## src/rtl/spi_slave_io.sv

```systemverilog
// rtl/spi_slave_io.sv - SPI responder (mode: idle low, MOSI sampled on SCK rise) with 8-bit CPU register port
// Optional feature macro: SPIS_IRQ_EN (RX-ready / ss-release interrupt).
module spi_slave_io #(
  parameter int SYNC_STAGES = 2
) (
  input  logic       clk,
  input  logic       rst,
  input  logic [1:0] AD,
  input  logic [7:0] DI,
  output logic [7:0] DO,
  input  logic       rw,
  input  logic       cs,
  output logic       irq,
  input  logic       sck,
  input  logic       mosi,
  input  logic       ss,
  output logic       miso,
  output logic       miso_oe
);

  logic [SYNC_STAGES-1:0] sck_sync, mosi_sync, ss_sync;
  logic                   sck_prev, ss_prev;
  logic                   sck_s, mosi_s, ss_s;

  always_ff @(posedge clk) begin
    if (rst) begin
      sck_sync  <= '0;
      mosi_sync <= '0;
      ss_sync   <= '1;
      sck_prev  <= 1'b0;
      ss_prev   <= 1'b1;
    end else begin
      sck_sync  <= {sck_sync[SYNC_STAGES-2:0], sck};
      mosi_sync <= {mosi_sync[SYNC_STAGES-2:0], mosi};
      ss_sync   <= {ss_sync[SYNC_STAGES-2:0], ss};
      sck_prev  <= sck_s;
      ss_prev   <= ss_s;
    end
  end

  assign sck_s  = sck_sync[SYNC_STAGES-1];
  assign mosi_s = mosi_sync[SYNC_STAGES-1];
  assign ss_s   = ss_sync[SYNC_STAGES-1];

  logic ss_fall, ss_rise, sck_rise_act, sck_fall_act;
  assign ss_fall      = ss_prev & ~ss_s;
  assign ss_rise      = ~ss_prev & ss_s;
  assign sck_rise_act = sck_s & ~sck_prev & ~ss_s & ~ss_fall;
  assign sck_fall_act = ~sck_s & sck_prev & ~ss_s & ~ss_fall;

  logic rd_sel, wr_sel, rd0, rd1, wr0, wr1, wr3;
  assign rd_sel = cs & rw;
  assign wr_sel = cs & ~rw;
  assign rd0    = rd_sel && (AD == 2'd0);
  assign rd1    = rd_sel && (AD == 2'd1);
  assign wr0    = wr_sel && (AD == 2'd0);
  assign wr1    = wr_sel && (AD == 2'd1);
  assign wr3    = wr_sel && (AD == 2'd3);

  logic [7:0] rx_shift, rx_data, tx_shift, tx_hold, def_byte, byte_cnt;
  logic [3:0] bit_cnt;
  logic       rdy, txf, ovr, und;
  logic       ie_rx, ie_ss;
  logic       byte_done, reload, rdy_held;
  logic [7:0] rx_byte;

  assign rx_byte   = {rx_shift[6:0], mosi_s};
  assign byte_done = sck_rise_act && (bit_cnt == 4'd7);
  assign reload    = ss_fall | (sck_fall_act && (bit_cnt == 4'd8));
  // A $0 read in the completion cycle frees the buffer, so the new byte lands instead of overrunning.
  assign rdy_held  = rdy & ~rd0;

  always_ff @(posedge clk) begin
    if (rst) begin
      bit_cnt  <= 4'd0;
      byte_cnt <= 8'd0;
      rx_shift <= 8'd0;
      rx_data  <= 8'hFF;
      tx_shift <= 8'hFF;
      tx_hold  <= 8'h00;
      def_byte <= 8'hFF;
      miso_oe  <= 1'b0;
      rdy      <= 1'b0;
      txf      <= 1'b0;
      ovr      <= 1'b0;
      und      <= 1'b0;
      DO       <= 8'h00;
    end else begin
      if (ss_fall) begin
        bit_cnt  <= 4'd0;
        byte_cnt <= 8'd0;
        miso_oe  <= 1'b1;
      end else if (ss_rise) begin
        bit_cnt  <= 4'd0;
        miso_oe  <= 1'b0;
      end else if (sck_rise_act) begin
        rx_shift <= rx_byte;
        bit_cnt  <= bit_cnt + 4'd1;
        if (bit_cnt == 4'd7) byte_cnt <= byte_cnt + 8'd1;
      end else if (sck_fall_act && (bit_cnt == 4'd8)) begin
        bit_cnt <= 4'd0;
      end

      if (reload) tx_shift <= txf ? tx_hold : def_byte;
      else if (sck_fall_act) tx_shift <= {tx_shift[6:0], 1'b1};

      if (wr0) txf <= 1'b1;
      else if (reload && txf) txf <= 1'b0;
      if (wr0) tx_hold <= DI;
      if (wr3) def_byte <= DI;

      if (byte_done && !rdy_held) begin
        rx_data <= rx_byte;
        rdy     <= 1'b1;
      end else if (rd0) begin
        rdy <= 1'b0;
      end

      if (byte_done && rdy_held) ovr <= 1'b1;
      else if (wr1 && DI[5]) ovr <= 1'b0;

      if (reload && !txf) und <= 1'b1;
      else if (wr1 && DI[4]) und <= 1'b0;

      if (rd_sel) begin
        case (AD)
          2'd0: DO <= rx_data;
          2'd1: DO <= {rdy, txf, ovr, und, ~ss_s, 1'b0, ie_rx, ie_ss};
          2'd2: DO <= byte_cnt;
          default: DO <= def_byte;
        endcase
      end
    end
  end

  assign miso = miso_oe ? tx_shift[7] : 1'b1;

`ifdef SPIS_IRQ_EN
  logic ss_rise_latch;
  always_ff @(posedge clk) begin
    if (rst) begin
      ie_rx         <= 1'b0;
      ie_ss         <= 1'b0;
      ss_rise_latch <= 1'b0;
    end else begin
      if (wr1) {ie_rx, ie_ss} <= DI[1:0];
      if (ss_rise) ss_rise_latch <= 1'b1;
      else if (rd1) ss_rise_latch <= 1'b0;
    end
  end
  assign irq = (ie_rx & rdy) | (ie_ss & ss_rise_latch);
`else
  assign ie_rx = 1'b0;
  assign ie_ss = 1'b0;
  assign irq   = 1'b0;
`endif

endmodule

```

## config.mk

```make
export PLATFORM = asap7
export DESIGN_NAME = spi_slave_io
export DESIGN_NICKNAME = d
export VERILOG_FILES = /design/src/rtl/spi_slave_io.sv
export SDC_FILE = /design/constraint.sdc
export NUM_CORES = 1
export LEC_CHECK = 0
export ABC_CLOCK_PERIOD_IN_PS = 870
export BUFFER_PORTS_ARGS = -buffer_cell BUFx2_ASAP7_75t_R
export CORE_MARGIN = 2
export CORE_UTILIZATION = 65
export CORNER = WC
export DETAILED_ROUTE_END_ITERATION = 8
export HOLD_SLACK_MARGIN = 6.0
export PLACE_DENSITY_LB_ADDON = 0.3
export SETUP_SLACK_MARGIN = 20.0
export SLEW_MARGIN = 20
export SYNTH_ARGS = -nofsm -noshare
export SYNTH_HDL_FRONTEND = slang
export SYNTH_SLANG_ARGS = --single-unit
export TNS_END_PERCENT = 20
```

## constraint.sdc

```tcl
# times in ps, capacitances in fF
create_clock -name clk -period 870 [get_ports clk]
set_input_delay 43.5 -clock clk [delete_from_list [all_inputs] [get_ports clk]]
set_output_delay 43.5 -clock clk [all_outputs]
set_load 2 [all_outputs]
```

=== Word-level counts from Yosys, hierarchy flattened ===
Index checks and enable logic that the tools add are counted.
Widths: inputs -> output; s select.

* $add $sub $neg: 2
* Equality and inequality tests: 5
* Multiplexer cells: 17
* Bitwise gates (word level): 20
* Reductions and logical operators: 26

{| class="wikitable"
|+ Operators with widths
! kind !! count
|-
| $mux 8 || 3
|-
| $pmux 8 s3 || 1
|-
| $reduce_bool 2->1 || 7
|-
| $logic_and 1x1->1 || 12
|-
| $and 1x1->1 || 11
|-
| $mux 1 || 11
|-
| $add 8x1->8 const B || 1
|-
| $mux 4 || 2
|-
| $not 1->1 || 8
|-
| $reduce_and 3->1 || 2
|-
| $add 4x1->4 const B || 1
|-
| $eq 2x2->1 const B || 2
|-
| $eq 4x3->1 const B || 1
|-
| $eq 4x4->1 const B || 1
|-
| $reduce_or 3->1 || 1
|-
| $eq 2x1->1 const B || 1
|-
| $logic_not 1->1 || 2
|-
| $logic_not 2->1 || 1
|-
| $reduce_or 2->1 || 1
|-
| $or 1x1->1 || 1
|}

* Register bits: 72
* Input port bits: 17
* Word-level logic and storage cells: 88

=== Depth between registers and ports, before layout ===
Gate-level depths: netlist of the first run.

* Depth after elaboration: 9
* Depth in mapped cells: 8

=== Least setup slack after synthesis of the first run ===
No wires, ideal clock.

* Path type: register -> register
* From: register bit_cnt[3]
* To: register byte_cnt[7]
* Setup time: 27.9 ps
* Arrival time: 376.4 ps
* Data required time: 842.1 ps
* Slack: 465.7 ps
* Cell stages (with the launch flop): 6
* Clock period less this slack: 404.3 ps
* Path through: DFFHQNx1 INVx1 OR5x1 OR5x1 XOR2x2 AND2x4

* Longest elaborated chain between the ends: 2

{| class="wikitable"
|+ Ends and longest elaborated chain
! element !! line !! source
|-
| start, declared || 61 || <nowiki>logic [3:0] bit_cnt;</nowiki>
|-
| start signal, assigned || 98 || <nowiki>bit_cnt <= bit_cnt + 4'd1;</nowiki>
|-
| $eq 4x3->1 || 99 || <nowiki>if (bit_cnt == 4'd7) byte_cnt <= byte_cnt + 8'd1;</nowiki>
|-
| $reduce_and 3->1 (no line) || n/a ||
|-
| end signal, assigned || 99 ||
|-
| end, declared || 60 || <nowiki>logic [7:0] rx_shift, rx_data, tx_shift, tx_hold, def_byte, byte_cnt;</nowiki>
|}

Every way passes these cells.
A chain may end at the register's enable or synchronous reset.

=== Worst setup path after layout of the first run ===
* From: register ss_sync[1]
* To: register rx_data[0]

* Longest elaborated chain between the ends: 6
* Elaborated cells between the ends (all ways): 7
* Classes of those cells: bitwise (5); reduce/logical (2)

{| class="wikitable"
|+ Ends and longest elaborated chain
! element !! line !! source
|-
| start, declared || 21 || <nowiki>logic [SYNC_STAGES-1:0] sck_sync, mosi_sync, ss_sync;</nowiki>
|-
| start signal, assigned || 35 || <nowiki>ss_sync <= {ss_sync[SYNC_STAGES-2:0], ss};</nowiki>
|-
| $not 1->1 * || 46, 48 ||
|-
| $and 1x1->1 || 46 || <nowiki>assign ss_fall = ss_prev & ~ss_s;</nowiki>
|-
| $not 1->1 (no line) || n/a ||
|-
| $and 1x1->1 * || 48 || <nowiki>assign sck_rise_act = sck_s & ~sck_prev & ~ss_s & ~ss_fall;</nowiki>
|-
| $logic_and 1x1->1 * || 68 || <nowiki>assign byte_done = sck_rise_act && (bit_cnt == 4'd7);</nowiki>
|-
| $logic_and 1x1->1 * || 112 || <nowiki>if (byte_done && !rdy_held) begin</nowiki>
|-
| end signal, assigned || 113 || <nowiki>rx_data <= rx_byte;</nowiki>
|-
| end, declared || 60 ||
|}

Every way passes the cells marked *; elsewhere a longest branch is shown, timed or not.

==> impl_metrics.csv, run 1 <==
group,metric,value,unit
route,wl_per_cell,1.78,um
timing,period_share,0.572,
power,vdd_ir_drop_max,0.907,mV
grt,grt_pass1_vias,2978,
logic_synthesis,syn_nets,426,
route,wl_m4,83,um
timing,rsz0062_at_grt,"no",
worst_setup_path,critPathLaunchType,"register",
power,p_total,0.133,mW
timing,final_hold_viol_count,0,
logic_synthesis,synthDominantCellAreaShare,0.410,
logic_synthesis,yosysMostFrequentCell,"DFFHQNx1",
logic_synthesis,synth_cell_types,27,
timing,fin_skew,8.28,ps
final_layout,seqCellArea,21.0,um2
place,place_congestion,0.571,
final_layout,post-route-util,0.713,
place,io_buffers,26,
die,start_util,0.673,
final_layout,drive_above_1_share,0.334,
final_layout,nets,436,
clock_network,cts_tree,"built",
logic_synthesis,ys_seq_area_frac,0.410,
die,die_area,166,um2
route,vias,3340,
die,core_area,76.0,um2
clock_network,cts_setup_buffers,0,
route,route.m3.wl,405,um
die,fp.dieW,12.9,um
clock_network,cts_buffers,9,
grt,grt_max_degree,28,
clock_network,clk_latency,95,ps
place,detailed_place.area,51.8,um2
timing,drv_slew,0,
worst_setup_path,critPathMaxFanout,18,
run_status,status,"completed",
timing,clock.fmax,2010,MHz
grt,grt_pass1_wl,1410,um
route,wirelength_m2,361,um
clock_network,clockBufferDepth,2,
final_layout,stdcell_area,54.2,um2
clock_network,clock-sinks,72,
worst_setup_path,crit_arrival,570,ps
power,p_leak,665,nW
final_layout,area_delta_synth_final,5.84,%
timing,period_needed,498,ps
power,power_density,2450,nW/um2
grt,grtUsagem2,0.151,
grt,m3_usage,0.122,
grt,use_m4,0.0264,
final_layout,multi_input_area,24.8,um2
grt,grt.total_usage,0.0649,
job,cap_viol_max_count,0,
logic_synthesis,synthesis.area,51.2,um2
timing,timing.hold.ws,19.6,ps
final_layout,diodes,0,
min_path,hold_path_class,"in -> reg",
die,ios,28,
logic_synthesis,async_reset_ff_frac,0,
place,hpwl,625,um
logic_synthesis,syn_avg_cell_area,0.125,um2
clock_network,cts-root-buf,"BUFx2",
logic_synthesis,syn_inst,409,
route,firstDrtPassIters,4,
logic_synthesis,synth_ff_type,"DFFHQNx1",
place,place_inst,455,
logic_synthesis,ys_seq_elements,72,
route,viasPerCell,6.87,
grt,overflow,0,
clock_network,cts.repair.resized,0,
timing,slew_headroom,0.324,
clock_network,htreeDepth,3,
route,drc,0,
logic_synthesis,ys_warn_count,1,
clock_network,path_clk_slew,51,ps
grt,busiest_layer,"M2",
worst_setup_path,required,942,ps
die,die_h,12.9,um
route,routed_wl,865,um
timing,worst_slack,372,ps
route,drt_iter0_drc,99,
final_layout,finalNonFillerCells,486,
worst_setup_path,worstSetupEndpointType,"register",
timing,setup_viol,0,
timing,tns,0,ps
place,dp_slack,387,ps
timing,worst_slew_pin_slew,216,ps
logic_synthesis,yosysTopAreaCell,"DFFHQNx1",
final_layout,nFillCells,380,
logic_synthesis,yosys-top-cells-area,"DFFHQNx1, NAND2x1, OA211x2",
worst_setup_path,crit_type,"reg -> reg",
logic_synthesis,synth_common_cells,"DFFHQNx1, NAND2x1, BUFx2",
die,row_count,32,
route,ant_nets,0,
layout by cell type (no fill, tap or decap), types with 3 or more instances in the layout:
cell       n
BUFx2     56
OAI22x1    3
AND3x1    10
AO21x1    26
OR3x1     15
OR2x2     11
OR5x1      4
BUFx4f     3
NOR2x1    10
OAI21x1    3
OR4x1     19
OA21x2     7
AOI21x1   10
AND4x1     5
INVx1     38
AND2x2    20
DFFHQNx1  72
OA211x2   32
XOR2x2     6
NAND2x1   63
report_power, final:
part           internal, mW  switching (mW)  leakage, nW  total, mW
clock                0.0147          0.0240         16.0     0.0387
combinational       0.00661         0.00720          442     0.0142
sequential           0.0784         0.00119          207     0.0798
total                0.0997          0.0324          665      0.133
area by class of cell:
cell class	count	share of cell area
Clock buffer	14	0.0213
Inverter	38	0.0307
Multi-Input combinational cell	250	0.458
Sequential cell	72	0.387
Tap cell	64	0.0344
Tie cell	1	0.000807
Timing Repair Buffer	47	0.0670
path summary, 6_finish.rpt:
| check | start | endpoint | slack, ps | cells past startpoint |
|---|---|---|---|---|
| setup reg to reg | ss_sync[1] | rx_data[0] | 372 | 5 |
| hold reg to reg | ss_sync[0] | ss_sync[1] | 65 | 1 |
| setup / recovery | ss_sync[1] | rx_data[0] | 372 | 5 |
| hold / removal | DI[1] | tx_hold[1] | 20 | 3 |
flip-flops by register name, indices dropped and copies added, names as in the netlist, 2 cells and up:
register / flops
DO: 8
bit_cnt: 4
byte_cnt: 8
def_byte: 8
mosi_sync: 2
rx_data: 8
rx_shift: 7
sck_sync: 2
ss_sync: 2
tx_hold: 8
tx_shift: 8
routing by layer:
layer	share of wire	vias to the layer above
M7	0	-
M1	-	1370
M2	0.42	1760
M5	0.017	0
M4	0.096	16
M3	0.47	194
M6	0	0
worst max-delay path: stages, from the launching register on:
cell and delay, ps:
DFFHQNx1 125, NAND2x1 34, OR3x1 119, OR4x1 126, NAND2x1 35, AO21x1 34
logic make-up after synthesis:
kind of cell,share of synthesized area
other,0.000854
buffers and inverters,0.104
AOI/OAI and AO/OA,0.175
DFF,0.410
xor gates and xnor gates,0.0188
and+or+nand+nor,0.291
repair_timing:
action                                  in CTS  in global routing
hold endpoints to repair                    11                  1
hold buffers                                16                  1
endpoints found under the setup margin       0                  0
No activity file was read; power rests on OpenSTA's default activity.
==> inputs of run 2 (changes only) <==
Settings changed: ABC_CLOCK_PERIOD_IN_PS 870 to 440, CORE_UTILIZATION 65 to 54.
Clock period 870 ps to 440 ps, I/O delays scaled along.
==> impl_metrics.csv, run 2 (synthesized netlist as in run 1, its figures left out) <==
group,metric,value,unit
final_layout,final_cell_mix,"BUFx2, DFFHQNx1, NAND2x1",
worst_setup_path,crit-reg2reg-launch,"bit_cnt[3]",
clock_network,path_clk_slew,56,ps
route,drc,0,
die,die_h,13.7,um
worst_setup_path,crit_path_end,"byte_cnt[7]",
grt,grt.total_usage,0.0571,
timing,clock.fmax,2440,MHz
clock_network,cts-root-buf,"BUFx2",
timing,fin_skew,9.09,ps
final_layout,nFillCells,491,
final_layout,final_common_cell,"BUFx2",
worst_setup_path,crit_type,"reg -> reg",
power,power_density,5310,nW/um2
worst_setup_path,r2r_end,"byte_cnt[7]",
grt,grt_pass1_wl,1470,um
grt,grt_pass1_vias,3134,
route,ant_nets,0,
route,drt_iter0_drc,59,
final_layout,multi_input_area,24.8,um2
grt,grt_max_degree,47,
timing,period_share,0.930,
min_path,hold_path_class,"in -> reg",
timing,rsz0062_at_grt,"yes",
timing,setup_viol,0,
worst_setup_path,startpoint,"bit_cnt[3]",
place,place_congestion,0.556,
route,routed_wl,884,um
timing,slew_headroom,0.317,
route,vias,3422,
route,wl_m4,66,um
power,p_total,0.301,mW
job,cap_viol_max_count,0,
die,ios,28,
grt,overflow,0,
final_layout,diodes,0,
clock_network,cts_tree,"built",
final_layout,nets,458,
die,die_area,189,um2
clock_network,cts_buffers,9,
power,p_leak,710,nW
die,core_area,91.3,um2
timing,final_hold_viol_count,0,
place,hpwl,641,um
route,wl_per_cell,1.71,um
route,firstDrtPassIters,4,
final_layout,drive_above_1_share,0.370,
power,vdd_ir_drop_max,2.04,mV
clock_network,htreeDepth,3,
route,route.m3.wl,412,um
worst_setup_path,worstSetupEndpointType,"register",
final_layout,seqCellArea,21.0,um2
die,start_util,0.561,
route,wirelength_m2,385,um
clock_network,clockBufferDepth,2,
clock_network,clk_latency,97,ps
worst_setup_path,reg2reg_depth,5,
die,fp.dieW,13.7,um
clock_network,clock-sinks,72,
run_status,status,"completed",
timing,worst_slew_pin_slew,219,ps
min_path,holdPathStages,4,
timing,period_needed,409,ps
place,io_buffers,26,
timing,tns,0,ps
worst_setup_path,critPathMaxFanout,6,
worst_setup_path,critPathLaunchType,"register",
worst_setup_path,r2r_setup_slack,31,ps
worst_setup_path,crit_arrival,486,ps
timing,drv_slew,0,
final_layout,area_delta_synth_final,10.7,%
die,row_count,35,
worst_setup_path,required,517,ps
route,viasPerCell,6.63,
-- run 2: cell count changes in the layout (fill, tap and decap cells not counted), sizes merged --
cell	delta
BUF	+22
INV	+2
-- run 2: timing repair --
item	CTS	global route
hold buffers	27	3
endpoints found under the setup margin	0	2
hold endpoints to repair	25	3
resized for setup	0	1
setup buffers	0	0
-- run 2: power by group --
group          internal, mW  switching (mW)  leakage (nW)  total (mW)
sequential            0.155         0.00200           207       0.157
clock                0.0610          0.0534          35.1       0.114
combinational        0.0141          0.0148           467      0.0293
total                 0.230          0.0702           710       0.301
-- run 2: final cells by class --
class / count / share of cell area
clock inverter: 2 / 0.00257
tie: 1 / 0.000772
timing repair buffer: 69 / 0.0905
inverter: 38 / 0.0293
tap: 70 / 0.0360
clock buffer: 14 / 0.0322
multi-input combinational: 250 / 0.438
sequential: 72 / 0.370
-- run 2: worst min path at each step --
stage	slack (ps)	endpoint	startpoint
finish	12	def_byte[0]	DI[0]
global route	7	def_byte[0]	DI[0]
CTS	6	ovr	DI[5]
detailed placement	58	mosi_sync[0]	mosi
global placement	58	mosi_sync[0]	mosi
floorplan	32	mosi_sync[0]	mosi
-- run 2: critical path, stage by stage, from the launching register on --
cell and delay (ps):
DFFHQNx1 90, INVx1 29, OR5x1 102, OR5x1 88, XOR2x2 57, AND2x4 26
-- run 2: per-stage QoR --
step / cell area (um2) / hold slack (ps) / cells / util / worst slack [ps]
2_1_floorplan: 51.2 / 31.6 / 409 / - / 35.7
3_3_place_gp: 52.5 / 57.5 / 470 / 0.575 / 44.0
3_5_place_dp: 52.5 / 57.8 / 470 / 0.575 / 39.3
4_1_cts: 56.5 / 6.15 / 513 / 0.618 / 32.9
5_1_grt: 56.7 / 6.72 / 516 / 0.621 / 19.4
6_report: 56.7 / 11.7 / 516 / 0.621 / 30.8
-- run 2: layer usage --
layer,part of all wire,track usage,vias up
M6,0,0,0
M3,0.47,0.107,155
M4,0.075,0.0146,18
M7,0,0,-
M5,0.021,0.0181,0
M1,-,-,1416
M2,0.44,0.138,1833
==> inputs of run 3 (changes only) <==
Settings changed: CORE_ASPECT_RATIO from default to 0.75.
==> impl_metrics.csv, run 3 (synthesized netlist as in run 1, its figures left out) <==
group,metric,value,unit
run_status,status,"completed",
worst_setup_path,critPathLaunchType,"register",
worst_setup_path,critPathMaxFanout,6,
place,hpwl,642,um
timing,rsz0062_at_grt,"no",
power,p_leak,688,nW
final_layout,nets,451,
timing,clock.fmax,2470,MHz
power,switchingPower,0.0645,mW
route,wirelength_m2,419,um
route,drc,0,
die,core_area,90.5,um2
route,firstDrtPassIters,4,
route,viasPerCell,6.80,
die,die_h,12.4,um
final_layout,nFillCells,462,
min_path,hold_path_class,"in -> reg",
route,routed_wl,900,um
power,power_frac_seq,0.573,
route,route.m3.wl,369,um
worst_setup_path,reg2reg_depth,5,
timing,drv_slew,0,
final_layout,area_delta_synth_final,7.86,%
die,fp.dieW,15.2,um
die,die_area,190,um2
power,power_frac_comb,0.103,
timing,fin_skew,6.34,ps
clock_network,clockBufferDepth,2,
worst_setup_path,crit_arrival,475,ps
grt,grt_pass1_vias,3048,
grt,grt_max_degree,47,
clock_network,path_clk_slew,31,ps
worst_setup_path,required,511,ps
die,start_util,0.566,
route,wl_m4,93,um
worst_setup_path,crit_type,"reg -> reg",
clock_network,cts_tree,"built",
die,ios,28,
clock_network,cts_setup_buffers,0,
final_layout,diodes,0,
route,drt_iter0_drc,59,
power,sw_frac_of_total,0.234,
grt,grt_pass1_wl,1470,um
timing,period_share,0.919,
timing,final_hold_viol_count,0,
grt,overflow,0,
timing,slew_headroom,0.318,
clock_network,htreeDepth,3,
clock_network,cts-root-buf,"BUFx4",
route,vias,3372,
timing,worst_slew_pin_slew,218,ps
place,place_congestion,0.548,
power,p_clk_frac,0.324,
job,cap_viol_max_count,0,
clock_network,cts_buffers,9,
final_layout,final_cell_mix,"DFFHQNx1, NAND2x1, BUFx2",
final_layout,final_common_cell,"DFFHQNx1",
min_path,min_to,"mosi_sync[0]",
power,intPower,0.211,mW
worst_setup_path,crit-reg2reg-launch,"bit_cnt[3]",
worst_setup_path,r2r_setup_slack,36,ps
power,vdd_ir_drop_max,3.09,mV
min_path,holdCritStartpoint,"mosi",
timing,tns,0,ps
clock_network,clk_latency,91,ps
grt,grt.total_usage,0.0602,
timing,timing.hold.ws,11.5,ps
route,wl_per_cell,1.81,um
power,power_density,4990,nW/um2
min_path,holdPathStages,4,
worst_setup_path,r2r_end,"byte_cnt[7]",
timing,setup_viol,0,
worst_setup_path,worstSetupEndpointType,"register",
timing,period_needed,404,ps
route,ant_nets,0,
clock_network,clock-sinks,72,
die,row_count,30,
place,io_buffers,26,
final_layout,drive_above_1_share,0.356,
run 3: worst max path at each step:
stage	to	startpoint	depth (start not counted)
2_1_floorplan	byte_cnt[7]	bit_cnt[3]	5
3_3_place_gp	byte_cnt[2]	ss_sync[1]	6
3_5_place_dp	byte_cnt[7]	bit_cnt[3]	5
4_1_cts	byte_cnt[7]	bit_cnt[3]	5
5_1_grt	tx_shift[4]	ss_sync[1]	6
6_report	byte_cnt[7]	bit_cnt[3]	5
run 3: what timing repair did:
action                    in CTS  in global routing
hold endpoints to repair      21                  2
hold buffers                  20                  2
gates resized for setup        0                  0
run 3: worst max-delay path, cell delays in order (launching register included):
cell and delay [ps]:
DFFHQNx1 85, INVx1 28, OR5x1 102, OR5x1 88, XOR2x2 57, AND2x4 26
run 3: metrics by stage:
| stage | cells | cell area [um2] | utilization | power (mW) | setup WS, ps |
|---|---|---|---|---|---|
| floorplan | 409 | 51.2 | - | 0.186 | 35.7 |
| global placement | 461 | 52.2 | 0.577 | 0.189 | 47.0 |
| detailed placement | 461 | 52.2 | 0.577 | 0.190 | 38.3 |
| CTS | 494 | 55.1 | 0.608 | 0.277 | 37.4 |
| global route | 496 | 55.2 | 0.610 | 0.282 | 24.8 |
| finish | 496 | 55.2 | 0.610 | 0.276 | 35.8 |
run 3: layout make-up:
| class | instances | area, um2 | area share |
|---|---|---|---|
| multi-input cells | 250 | 24.8 | 0.450 |
| clock buffers | 13 | 1.39 | 0.0251 |
| well taps | 60 | 1.75 | 0.0317 |
| tie cells | 1 | 0.0437 | 0.000792 |
| inverters | 38 | 1.66 | 0.0301 |
| flip-flops and latches | 72 | 21.0 | 0.380 |
| repair buffers | 62 | 4.55 | 0.0824 |
run 3: power groups by stage:
stage                     combinational (mW)  sequential, mW  clock [mW]
after floorplan                       0.0224           0.163           0
after CTS                             0.0282           0.158      0.0905
after global routing                  0.0300           0.158      0.0943
final                                 0.0284           0.158      0.0895
after detailed placement              0.0258           0.164           0
after global placement                0.0257           0.164           0
run 3: layer usage:
layer | global-route usage | up-vias | part of all wire
M1 | - | 1399 | -
M2 | 0.158 | 1782 | 0.47
M3 | 0.0951 | 176 | 0.41
M4 | 0.0266 | 15 | 0.10
M5 | 0.0160 | 0 | 0.019
M6 | 0 | 0 | 0
M7 | 0 | - | 0
